$ cat config.mk
export PLATFORM = ihp-sg13g2
export DESIGN_NAME = reg_rr_arbiter
export DESIGN_NICKNAME = d
export VERILOG_FILES = /design/src/rtl/reg_rr_arbiter.sv
export SDC_FILE = /design/constraint.sdc
export NUM_CORES = 1
export LEC_CHECK = 0
export BUFFER_PORTS_ARGS = -buffer_cell sg13g2_buf_2
export CORE_AREA = 25 25 154 157
export DETAILED_ROUTE_END_ITERATION = 7
export DIE_AREA = 0 0 179 182
export HOLD_SLACK_MARGIN = 0.15
export MAX_ROUTING_LAYER = Metal4
export PLACE_DENSITY_LB_ADDON = 0.3
export SYNTH_ARGS = -nofsm -noshare
export SYNTH_HDL_FRONTEND = slang
export SYNTH_SLANG_ARGS = --single-unit
$ cat constraint.sdc
create_clock -name clk_i -period 2 [get_ports clk_i]
set_clock_uncertainty 0.05 [all_clocks]
set_input_delay 0.3 -clock clk_i [delete_from_list [all_inputs] [get_ports clk_i]]
set_output_delay 0.3 -clock clk_i [all_outputs]
set_load 0.1 [all_outputs]
$ cat src/rtl/reg_rr_arbiter.sv
// reg_rr_arbiter: round-robin sharing of one register-interface target between
// NumReq requesters. One transaction is in flight at a time; an optional
// timeout completes a stalled transaction with an error response.

package reg_rr_arbiter_pkg;

   // Default regbus request: the requester holds valid and all fields stable until ready.
   typedef struct packed {
      logic [31:0] addr;
      logic        write;
      logic [31:0] wdata;
      logic [3:0]  wstrb;
      logic        valid;
   } reg_req_t;

   // Default regbus response: ready completes the transfer in the same cycle.
   typedef struct packed {
      logic [31:0] rdata;
      logic        error;
      logic        ready;
   } reg_rsp_t;

endpackage

module reg_rr_arbiter #(
   parameter int unsigned NumReq        = 4,
   parameter int unsigned TimeoutCycles = 0,
   parameter type         reg_req_t     = reg_rr_arbiter_pkg::reg_req_t,
   parameter type         reg_rsp_t     = reg_rr_arbiter_pkg::reg_rsp_t
) (
   input  logic     clk_i,
   input  logic     rst_i,
   input  reg_req_t req_i [NumReq],
   output reg_rsp_t rsp_o [NumReq],
   output reg_req_t reg_req_o,
   input  reg_rsp_t reg_rsp_i
);

   localparam int unsigned IdxW = (NumReq > 1) ? $clog2(NumReq) : 1;
   localparam int unsigned TmoW = (TimeoutCycles > 0) ? $clog2(TimeoutCycles + 1) : 1;

   typedef enum logic {
      IDLE,
      BUSY
   } state_e;

   state_e          state_q, state_d;
   logic [IdxW-1:0] gnt_idx_q, gnt_idx_d;
   logic [IdxW-1:0] rr_ptr_q, rr_ptr_d;
   logic [TmoW-1:0] tmo_cnt_q, tmo_cnt_d;

   logic            pick_found;
   logic [IdxW-1:0] pick_idx;
   logic [IdxW-1:0] cand_idx;
   int unsigned     cand;
   logic [IdxW-1:0] rr_next;
   logic            tmo_hit;
   reg_req_t        gnt_req;

   // Pointer for the next round once the current grant completes; wraps to 0 for NumReq=1.
   assign rr_next = IdxW'((32'(gnt_idx_q) + 32'd1) % NumReq);

   // Timeout fires on BUSY cycle number TimeoutCycles (the counter starts at 0 on cycle 1).
   assign tmo_hit = (TimeoutCycles != 0) && (tmo_cnt_q == TmoW'(TimeoutCycles - 1));

   // Round-robin search: first valid requester at or above rr_ptr, wrapping around.
   always_comb begin
      // NOTE: every signal written here gets a default before any branch, so no latch is inferred.
      pick_found = 1'b0;
      pick_idx   = '0;
      cand       = 0;
      cand_idx   = '0;
      for (int unsigned k = 0; k < NumReq; k++) begin
         cand     = (32'(rr_ptr_q) + k) % NumReq;
         cand_idx = IdxW'(cand);
         if (!pick_found && req_i[cand_idx].valid) begin
            pick_found = 1'b1;
            pick_idx   = cand_idx;
         end
      end
   end

   // Next-state logic and output muxing; outputs depend only on registered state and inputs.
   always_comb begin
      state_d   = state_q;
      gnt_idx_d = gnt_idx_q;
      rr_ptr_d  = rr_ptr_q;
      tmo_cnt_d = tmo_cnt_q;
      reg_req_o = '0;
      for (int unsigned i = 0; i < NumReq; i++) begin
         rsp_o[i] = '0;
      end
      gnt_req = req_i[gnt_idx_q];

      case (state_q)
         IDLE: begin
            if (pick_found) begin
               state_d   = BUSY;
               gnt_idx_d = pick_idx;
               tmo_cnt_d = '0;
            end
         end
         BUSY: begin
            reg_req_o        = gnt_req;
            rsp_o[gnt_idx_q] = reg_rsp_i;
            if (!gnt_req.valid) begin
               // Requester withdrew: drop the grant without advancing the pointer.
               state_d = IDLE;
            end else if (reg_rsp_i.ready) begin
               state_d  = IDLE;
               rr_ptr_d = rr_next;
            end else if (tmo_hit) begin
               // Hide the request from the target and complete it locally with an error.
               reg_req_o.valid        = 1'b0;
               rsp_o[gnt_idx_q]       = '0;
               rsp_o[gnt_idx_q].error = 1'b1;
               rsp_o[gnt_idx_q].ready = 1'b1;
               state_d                = IDLE;
               rr_ptr_d               = rr_next;
            end else if (tmo_cnt_q != '1) begin
               tmo_cnt_d = tmo_cnt_q + TmoW'(1);
            end
         end
         default: state_d = IDLE;
      endcase
   end

   // State registers with synchronous reset.
   always_ff @(posedge clk_i) begin
      // NOTE: non-blocking assignments so every flop samples the pre-edge value of the others.
      if (rst_i) begin
         state_q   <= IDLE;
         gnt_idx_q <= '0;
         rr_ptr_q  <= '0;
         tmo_cnt_q <= '0;
      end else begin
         state_q   <= state_d;
         gnt_idx_q <= gnt_idx_d;
         rr_ptr_q  <= rr_ptr_d;
         tmo_cnt_q <= tmo_cnt_d;
      end
   end

endmodule

==> flow_summary_export.csv, run 1 <==
group,metric,value,unit
drt,final_antenna_net_count,0,
placed_design,dpl_cell_area,12500,µm²
clock_network,cts_sinks,5,
drt,wirelength,41700,µm
clock_network,cts_max_level,1,
clock_network,insertion_delay,0.16,ns
power_and_ir_drop,p_per_area,178,nW/µm²
timing,slew_headroom,84.7,%
cells_and_area,drive_above_1_share,56.1,%
critical_path,slowest_stage,"buf_1",
drt,viasPerCell,5.77,
timing,fin_setup_tns,0,ns
critical_path,cp-start-kind,"flop",
yosys,ys.warnings.count,1,
timing,fmax,561,MHz
run_status,outcome,"complete, no violations",
floorplan,start_util,34.6,%
drt,drtIter0Drc,446,
power_and_ir_drop,vdd_ir_drop_max,2690,µV
floorplan,core_region_area,16500,µm²
grt,grt_max_degree,9,
worst_hold_path,min_path_type,"primary input to flop",
critical_path,path_max_fanout,8,
grt,antenna_found_initial,0,
clock_network,ctsResizeCount,0,
placed_design,dpl.cell_count,949,
timing,hold_viol_final,0,
yosys,ys_seq_area_share,4.29,%
timing,post-route-period-util,89.2,%
critical_path,setup.worst_path.end_class,"output pin",
yosys,yosysUniqueCellTypes,24,
floorplan,io_pins,522,
grt,grt_first_pass_wirelength,53500,µm
clock_network,cts_tree,"built",
critical_path,crit_family,"buffers and inverters",
yosys,synth-seq-cells,5,
timing,hold_slack,0.243,ns
placed_design,dpl.hpwl,38900,µm
cells_and_area,design_area,12600,µm²
cells_and_area,final_core_util,76.3,%
clock_network,numCtsBuffers,3,
grt,grt_use_total,22.1,%
cells_and_area,diodes,0,
placed_design,io_buffers,521,
critical_path,crit_buf_inv,3,
cells_and_area,fin_nets,1270,
floorplan,die_h,182,µm
critical_path,crit_chain,"buf_8 > buf_1 > mux4_1 > and2_1 > buf_2",
power_and_ir_drop,power,2.24,mW
power_and_ir_drop,leakagePower,401,nW
critical_path,cp.required,1.65,ns
timing,slew_violations,0,
timing,rsz0062_at_grt,"false",
placed_design,place_ws,0.380,ns
critical_path,slowest_delay,0.32,ns
grt,grt-ovfl-total,0,
timing,drv_fanout,0,
timing,worst_slew_pin_slew,0.383,ns
timing,setup_viol,0,
clock_network,root_buffer,"buf_4",
floorplan,dieArea,32600,µm²
yosys,synth_area,5710,µm²
floorplan,tap_cells,0,
clock_network,cts_buffer_depth,2,
clock_network,postCtsSetupBuffers,0,
cells_and_area,area_delta_synth_final,120,%
critical_path,crit_type,"flop to output pin",
grt,grt_pass1_vias,5280,
clock_network,cts.clk_slew.worst_paths,0.03,ns
drt,dr.pass1.iters,4,
placed_design,gp_congestion,0.981,
cells_and_area,fin_cells,953,
drt,routedWlPerCell,43.7,µm
run,cap_violations,0,
yosys,syn_inst,402,
drt,vias,5498,
timing,setup_ws,0.217,ns
drt,drcViolationCount,0,
floorplan,num_rows,34,
timing,fin_crit,1.78,ns
floorplan,chipWidth,179,µm
clock_network,hold_buffers,0,
yosys,avgSynthCellArea,14.2,µm²
critical_path,arrival,1.43,ns
cell usage in the layout (no fill, tap or decap), drive strengths merged:
cell and instances:
a221oi 3, nor4 1, a21oi 6, or4 1, dfrbpq 5, inv 4
buf 595, mux2 1, a21o 2, or3 1, nor2b 1, nor2 139
or2 3, nand3 1, nor3 1, nand2 40, tiehi 5, mux4 70
nand2b 3, and2 71
power by group:
| group | internal [mW] | total (mW) | switching, mW |
|---|---|---|---|
| Combinational | 0.840 | 2.00 | 1.16 |
| Clock | 0.0561 | 0.0838 | 0.0276 |
| Sequential | 0.144 | 0.151 | 0.00682 |
Yosys cell counts:
master    number  area [µm²]
nand3_1        1        9.07
a21o_1         2        25.4
or3_1          1        12.7
inv_1          3        16.3
mux4_1        70        2670
or4_1          1        14.5
a221oi_1       3        43.5
tiehi          1        7.26
nor2b_1        1        9.07
and2_1        71         644
buf_8          8         189
buf_4          6        87.1
nand2_1       40         290
nand2b_1       3        27.2
or2_1          3        27.2
nor2_1       138        1000
dfrbpq_1       5         245
nor2_2         1        10.9
buf_1         17         123
buf_2         18         163
nor4_1         1        10.9
nor3_1         1        9.07
mux2_1         1        18.1
a21oi_1        6        54.4
worst paths after layout:
path	from	to	slack [ns]	cells past startpoint
max	gnt_idx_q[0]	reg_req_o[62]	0.22	5
min	rst_i	state_q	0.24	2
max reg2reg	gnt_idx_q[1]	rr_ptr_q[1]	0.60	6
min reg2reg	gnt_idx_q[1]	gnt_idx_q[1]	0.36	2
flip-flops by register name, summed over array words and instances, names as in the netlist:
| signal | cells |
|---|---|
| gnt_idx_q | 2 |
| rr_ptr_q | 2 |
| state_q | 1 |
layer usage:
layer | vias up | routed length, µm | track usage, % | share of wire (%)
Metal4 | 0 | 2830 | 2.02 | 6.8
Metal3 | 286 | 18500 | 24.7 | 44
Metal2 | 2645 | 20400 | 38.7 | 49
Metal5 | - | 0 | - | 0
Metal1 | 2567 | - | - | -
area by class of cell:
cell class,count,area [µm²]
tie cells,5,36.3
repair buffers,592,7340
flip-flops and latches,5,245
inverters,3,16.3
multi-input cells,344,4880
clock inverters,1,5.44
fillers,754,3910
clock buffers,3,43.5
cells by family after synthesis:
group                  Yosys count  synth area share, %
buffers and inverters           52                 10.1
flip-flops                       5                 4.29
AO/OA/AOI/OAI                   11                 2.16
multiplexers                    71                 47.1
other                            1                0.127
AND/OR/NAND/NOR                262                 36.2
worst register-to-register path, delay by kind of cell (launching register included):
kind                   cells  stage delay (ns)
DFF                        1             0.25
AOI/OAI and AO/OA          2             0.22
muxes                      1             0.17
buffers and inverters      2             0.43
and+or+nand+nor            1             0.16
Note: power is estimated with default switching activity, not from simulation.
==> run 2, diff against run 1 <==
==> constraint.sdc (replaced) <==
create_clock -name clk_i -period 2 [get_ports clk_i]
set_clock_uncertainty 0.05 [all_clocks]
set_input_delay 0.1 -clock clk_i [delete_from_list [all_inputs] [get_ports clk_i]]
set_output_delay 0.1 -clock clk_i [all_outputs]
set_load 0.1 [all_outputs]
==> run 2 against run 1 <==
Against the previous run: combinational power down 13%; critical endpoint is now reg_req_o[40]; design area fell by 14%; first-iteration DRC count down 13%; critical path depth is 1 higher; highest routed layer unchanged; total power down 12%; via count decreased by 5.0%.
==> flow_summary_export.csv, run 2 (synthesis gave the netlist of run 1 again) <==
group,metric,value,unit
run_status,outcome,"complete, no violations",
power_and_ir_drop,leakagePower,437,nW
worst_hold_path,min_path_type,"primary input to flop",
clock_network,cts.clk_slew.worst_paths,0.03,ns
placed_design,dpl.cell_count,940,
clock_network,insertion_delay,0.16,ns
clock_network,root_buffer,"buf_4",
timing,worst_slew_pin_slew,0.332,ns
clock_network,cts_max_level,1,
cells_and_area,design_area,10800,µm²
critical_path,crit_buf_inv,4,
critical_path,slowest_delay,0.29,ns
clock_network,cts_buffer_depth,2,
timing,slew_headroom,86.8,%
timing,drv_fanout,0,
timing,fin_setup_tns,0,ns
worst_hold_path,worst_hold_startpoint,"req_i[140]",
critical_path,critPathMostFrequentCell,"buf_1",
timing,fmax,603,MHz
drt,drcViolationCount,0,
clock_network,cts_tree,"built",
grt,antenna_found_initial,0,
critical_path,setup.worst_path.end_class,"output pin",
drt,final_antenna_net_count,0,
placed_design,dpl.hpwl,35900,µm
timing,fin_crit,1.66,ns
cells_and_area,fin_nets,1263,
grt,grt_max_degree,9,
timing,slew_violations,0,
timing,rsz0062_at_grt,"false",
placed_design,io_buffers,521,
clock_network,numCtsBuffers,3,
drt,vias,5223,
drt,wl_metal4,1570,µm
timing,setup_viol,0,
placed_design,gp_congestion,0.953,
drt,viasPerCell,5.52,
placed_design,dpl_cell_area,10700,µm²
drt,routedWlPerCell,40.8,µm
clock_network,ctsResizeCount,0,
grt,grt_use_total,20.3,%
cells_and_area,seq_area,245,µm²
drt,wl_metal3,17500,µm
grt,grt_pass1_vias,5159,
critical_path,crit_type,"flop to output pin",
critical_path,cp.required,1.85,ns
critical_path,cp-start-kind,"flop",
floorplan,core_region_area,16500,µm²
grt,grt_first_pass_wirelength,49800,µm
drt,drtIter0Drc,390,
cells_and_area,drive_above_1_share,56.1,%
timing,post-route-period-util,82.9,%
timing,hold_viol_final,0,
power_and_ir_drop,p_per_area,183,nW/µm²
cells_and_area,final_cell_mix,"buf_2 (516), nor2_1 (138), and2_1 (71), mux4_1 (70), buf_1 (56)",
power_and_ir_drop,vdd_ir_drop_max,4710,µV
cells_and_area,multi_input_comb_area,4880,µm²
critical_path,crit_chain,"buf_4 > buf_1 > buf_1 > mux4_1 > and2_1 > buf_2",
floorplan,chipWidth,179,µm
cells_and_area,fillers,932,
run,cap_violations,0,
critical_path,rr_startpoint,"gnt_idx_q[1]",
critical_path,path_max_fanout,8,
drt,dr.pass1.iters,4,
drt,wirelength,38600,µm
cells_and_area,area_delta_synth_final,89.4,%
floorplan,io_pins,522,
cells_and_area,fin_cells,946,
critical_path,arrival,1.51,ns
critical_path,slowest_stage,"mux4_1",
critical_path,critPathLaunch,"gnt_idx_q[0]",
drt,wl_metal2,19500,µm
clock_network,postCtsSetupBuffers,0,
cells_and_area,diodes,0,
floorplan,start_util,34.6,%
floorplan,dieArea,32600,µm²
cells_and_area,largestRegisters,"gnt_idx_q x2, rr_ptr_q x2, state_q x1",
floorplan,die_h,182,µm
cells_and_area,final_common_cell,"buf_2",
grt,grt-ovfl-total,0,
critical_path,crit_family,"buffers and inverters",
floorplan,num_rows,34,
clock_network,cts_sinks,5,
floorplan,tap_cells,0,
clock_network,hold_buffers,2,
==> run 2: power breakdown <==
group          switching (mW)  internal (mW)
clock network          0.0267         0.0560
registers             0.00615          0.144
logic                    1.10          0.637
total                    1.14          0.837
==> run 2: worst paths after layout <==
check | to | slack, ns | cells past startpoint
worst max register to register | rr_ptr_q[1] | 0.63 | 6
worst max-delay path | reg_req_o[40] | 0.34 | 6
worst min-delay path | gnt_idx_q[1] | 0.16 | 3
worst min register to register | rr_ptr_q[1] | 0.27 | 2
==> run 2: tightest hold or removal path: stages <==
cell and delay [ns]:
buf_2 0.08, or3_1 0.10, a221oi_1 0.06
==> run 2: layout make-up <==
| cell class | count | area share, % |
|---|---|---|
| multi-input combinational | 344 | 45.1 |
| timing repair buffer | 585 | 51.7 |
| clock buffer | 3 | 0.403 |
| inverter | 3 | 0.151 |
| clock inverter | 1 | 0.0504 |
| sequential | 5 | 2.27 |
| tie | 5 | 0.336 |
==> run 2: metrics by stage <==
step	setup slack, ns	util [%]	total power [mW]	hold WS, ns
floorplan	0.604	-	1.36	0.103
CTS	0.326	65.6	1.97	0.171
finish	0.342	65.6	1.97	0.163
global route	0.244	65.6	2.05	0.197
detailed placement	0.517	65.1	1.88	0.210
global placement	0.547	65.1	1.87	0.211
==> run 2: per-layer routing <==
| metal | part of all wire (%) | global-route usage, % |
|---|---|---|
| Metal2 | 50 | 36.1 |
| Metal3 | 45 | 23.6 |
| Metal4 | 4.1 | 0.465 |
| Metal5 | 0 | - |
==> run 3, diff against run 2 <==
--- a/config.mk
+++ b/config.mk
@@ -5,10 +5,11 @@
 export SDC_FILE = /design/constraint.sdc
 export NUM_CORES = 1
 export LEC_CHECK = 0
+export ABC_AREA = 1
 export BUFFER_PORTS_ARGS = -buffer_cell sg13g2_buf_2
-export CORE_AREA = 25 25 154 157
+export CORE_MARGIN = 25
+export CORE_UTILIZATION = 29
 export DETAILED_ROUTE_END_ITERATION = 7
-export DIE_AREA = 0 0 179 182
 export HOLD_SLACK_MARGIN = 0.15
 export MAX_ROUTING_LAYER = Metal4
 export PLACE_DENSITY_LB_ADDON = 0.3
==> constraint.sdc (replaced) <==
create_clock -name clk_i -period 1.4 [get_ports clk_i]
set_clock_uncertainty 0.05 [all_clocks]
set_input_delay 0.07 -clock clk_i [delete_from_list [all_inputs] [get_ports clk_i]]
set_output_delay 0.07 -clock clk_i [all_outputs]
set_load 0.1 [all_outputs]
==> run 3 against run 2 <==
Against the previous run: the run now ends with setup timing unresolved; worst hold slack improved by 0.068 ns; combinational power grew to 3.3 times the previous value; non-clock buffer count grew 46; critical path depth grew 1; wire length is 40% higher; register-to-register slack worse by 0.50 ns; synthesized cell count increased by 30%; final cell count increased by 17%; worst setup slack worse by 0.38 ns; total power rose to 3.1 times the previous value; first-iteration DRC count rose to 2.9 times the previous value; clock power increased by 53%; critical endpoint is now reg_req_o[56]; largest power group unchanged; highest routed layer unchanged.
==> flow_summary_export.csv, run 3 <==
group,metric,value,unit
critical_path,arrival,1.32,ns
timing,slew_headroom,88.5,%
floorplan,core_region_area,16800,µm²
grt,grt_pass1_vias,6450,
drt,wirelength,54000,µm
cells_and_area,diodes,0,
cells_and_area,largestRegisters,"gnt_idx_q x2, rr_ptr_q x2, state_q x1",
yosys,syn_inst,524,
clock_network,cts_sinks,5,
clock_network,cts_tree,"built",
timing,post-route-period-util,103,%
cells_and_area,area_delta_synth_final,210,%
placed_design,io_buffers,521,
timing,fin_crit,1.44,ns
yosys,yosysMostFrequentCell,"nor2_1",
floorplan,io_pins,522,
critical_path,setup.worst_path.end_class,"output pin",
critical_path,cp-start-kind,"flop",
clock_network,root_buffer,"buf_4",
critical_path,crit_chain,"inv_2 > nor2_2 > buf_1 > buf_1 > a22oi_1 > a21oi_1 > buf_16",
cells_and_area,drive_above_1_share,62.6,%
power_and_ir_drop,vdd_ir_drop_max,10600,µV
placed_design,dpl.cell_count,1092,
timing,drv_fanout,0,
floorplan,chipWidth,181,µm
placed_design,gp_congestion,0.964,
critical_path,path_max_fanout,5,
timing,fmax,693,MHz
grt,grt_max_degree,9,
yosys,synth_chip_area,4970,µm²
placed_design,dpl.hpwl,42000,µm
floorplan,dieArea,32800,µm²
timing,hold_slack,0.230,ns
critical_path,critPathMostFrequentCell,"buf_1",
floorplan,start_util,29.7,%
yosys,synth_area_leaders,"a22oi_1 (30%), nor2_1 (22%), a21oi_1 (14%)",
cells_and_area,fillers,411,
yosys,ys_seq_area_share,4.92,%
drt,drtIter0Drc,1148,
worst_hold_path,hold_path_depth,4,
yosys,synth_area,4980,µm²
cells_and_area,fin_nets,1423,
clock_network,cts_buffer_depth,2,
timing,rsz0062_at_grt,"true",
yosys,avgSynthCellArea,9.50,µm²
drt,dr.pass1.iters,5,
critical_path,slowest_delay,0.21,ns
drt,wl_metal4,7160,µm
floorplan,tap_cells,0,
floorplan,die_h,181,µm
cells_and_area,final_cell_mix,"buf_2 (377), a22oi_1 (138), nor2_1 (120), buf_16 (117), buf_1 (65)",
power_and_ir_drop,leakagePower,384,nW
yosys,netlist.area_leader.share,30.1,%
floorplan,num_rows,34,
placed_design,place_ws,0.0771,ns
grt,grt_first_pass_wirelength,64600,µm
timing,setup_ws,-0.0420,ns
grt,grt-ovfl-total,0,
run,cap_violations,0,
drt,routedWlPerCell,48.8,µm
clock_network,insertion_delay,0.16,ns
timing,fin_setup_tns,-0.207,ns
grt,grt_use_total,25.7,%
yosys,synthTopCellsByCount,"nor2_1 (149), a22oi_1 (138), a21oi_1 (75), nand2_1 (50), buf_1 (31)",
worst_hold_path,min_path_type,"primary input to flop",
cells_and_area,final_core_util,92.0,%
clock_network,numCtsBuffers,3,
yosys,ys.warnings.count,1,
critical_path,reg2reg_depth,8,
power_and_ir_drop,p_per_area,400,nW/µm²
clock_network,cts.clk_slew.worst_paths,0.03,ns
yosys,synth_flop_cell,"dfrbpq_1",
drt,drcViolationCount,0,
yosys,yosysUniqueCellTypes,24,
drt,vias,7776,
drt,viasPerCell,7.03,
yosys,synth_top_area_cell,"a22oi_1",
critical_path,crit_type,"flop to output pin",
cells_and_area,fin_cells,1106,
timing,setup_viol,9,
timing,hold_viol_final,0,
clock_network,cts_max_level,1,
run_status,outcome,"complete, but fails checks",
drt,wl_metal2,25800,µm
critical_path,cp.required,1.28,ns
critical_path,slowest_stage,"dfrbpq_2",
cells_and_area,final_common_cell,"buf_2",
timing,slew_violations,0,
yosys,synth-seq-cells,5,
grt,antenna_found_initial,0,
drt,final_antenna_net_count,0,
drt,wl_metal3,21000,µm
timing,worst_slew_pin_slew,0.288,ns
run_status,violations,"setup timing",
run 3: path summary, 6_finish.rpt:
path | to | slack [ns] | start
worst min-delay path | rr_ptr_q[1] | 0.23 | reg_rsp_i[0]
worst min register to register | rr_ptr_q[0] | 0.29 | rr_ptr_q[0]
worst max-delay path | reg_req_o[56] | -0.04 | gnt_idx_q[1]
worst max register to register | state_q | 0.13 | gnt_idx_q[0]
run 3: cell families after synthesis:
group | after synthesis | synth area share (%)
other | 1 | 0.146
xor gates and xnor gates | 2 | 0.584
DFF | 5 | 4.92
buffers and inverters | 74 | 15.0
and+or+nand+nor | 223 | 34.4
AOI/OAI and AO/OA | 219 | 45.0
run 3: critical path: cells and delay by family, from the launching register on:
family                 cells  cell delay (ns)
AOI/OAI and AO/OA          2             0.33
buffers and inverters      4             0.53
DFF                        1             0.21
and+or+nand+nor            1             0.09
run 3: cell type report:
type | instances | area, µm² | share of cell area, %
repair buffers | 631 | 10600 | 68.6
inverters | 17 | 131 | 0.847
multi-input cells | 444 | 4390 | 28.4
clock buffers | 3 | 43.5 | 0.282
flip-flops and latches | 5 | 249 | 1.61
clock inverters | 1 | 5.44 | 0.0353
tie cells | 5 | 36.3 | 0.235
run 3: stage by stage:
step	power, mW	instance area [µm²]
3_3_place_gp	5.47	14600
4_1_cts	5.79	14800
6_report	6.18	15400
5_1_grt	6.32	15400
2_1_floorplan	2.95	5060
3_5_place_dp	5.60	14600
run 3: power by group:
group / internal (mW) / switching [mW]
clock: 0.0803 / 0.0463
sequential: 0.220 / 0.0175
combinational: 2.33 / 3.48
total: 2.63 / 3.55
run 3: repair_timing:
item                                   CTS  global route
gates resized for setup                 41           112
setup endpoints to repair               83           158
endpoints found under the hold margin    5             0
hold buffers                             1             0
pin swaps                                2             8
setup buffers                            3             6
run 3: routing by layer:
metal   part of all wire [%]  vias up  track usage, %
Metal5                     0        -               -
Metal4                    13        0            2.46
Metal2                    48     3832            48.3
Metal1                     -     3036               -
Metal3                    39      908            26.3
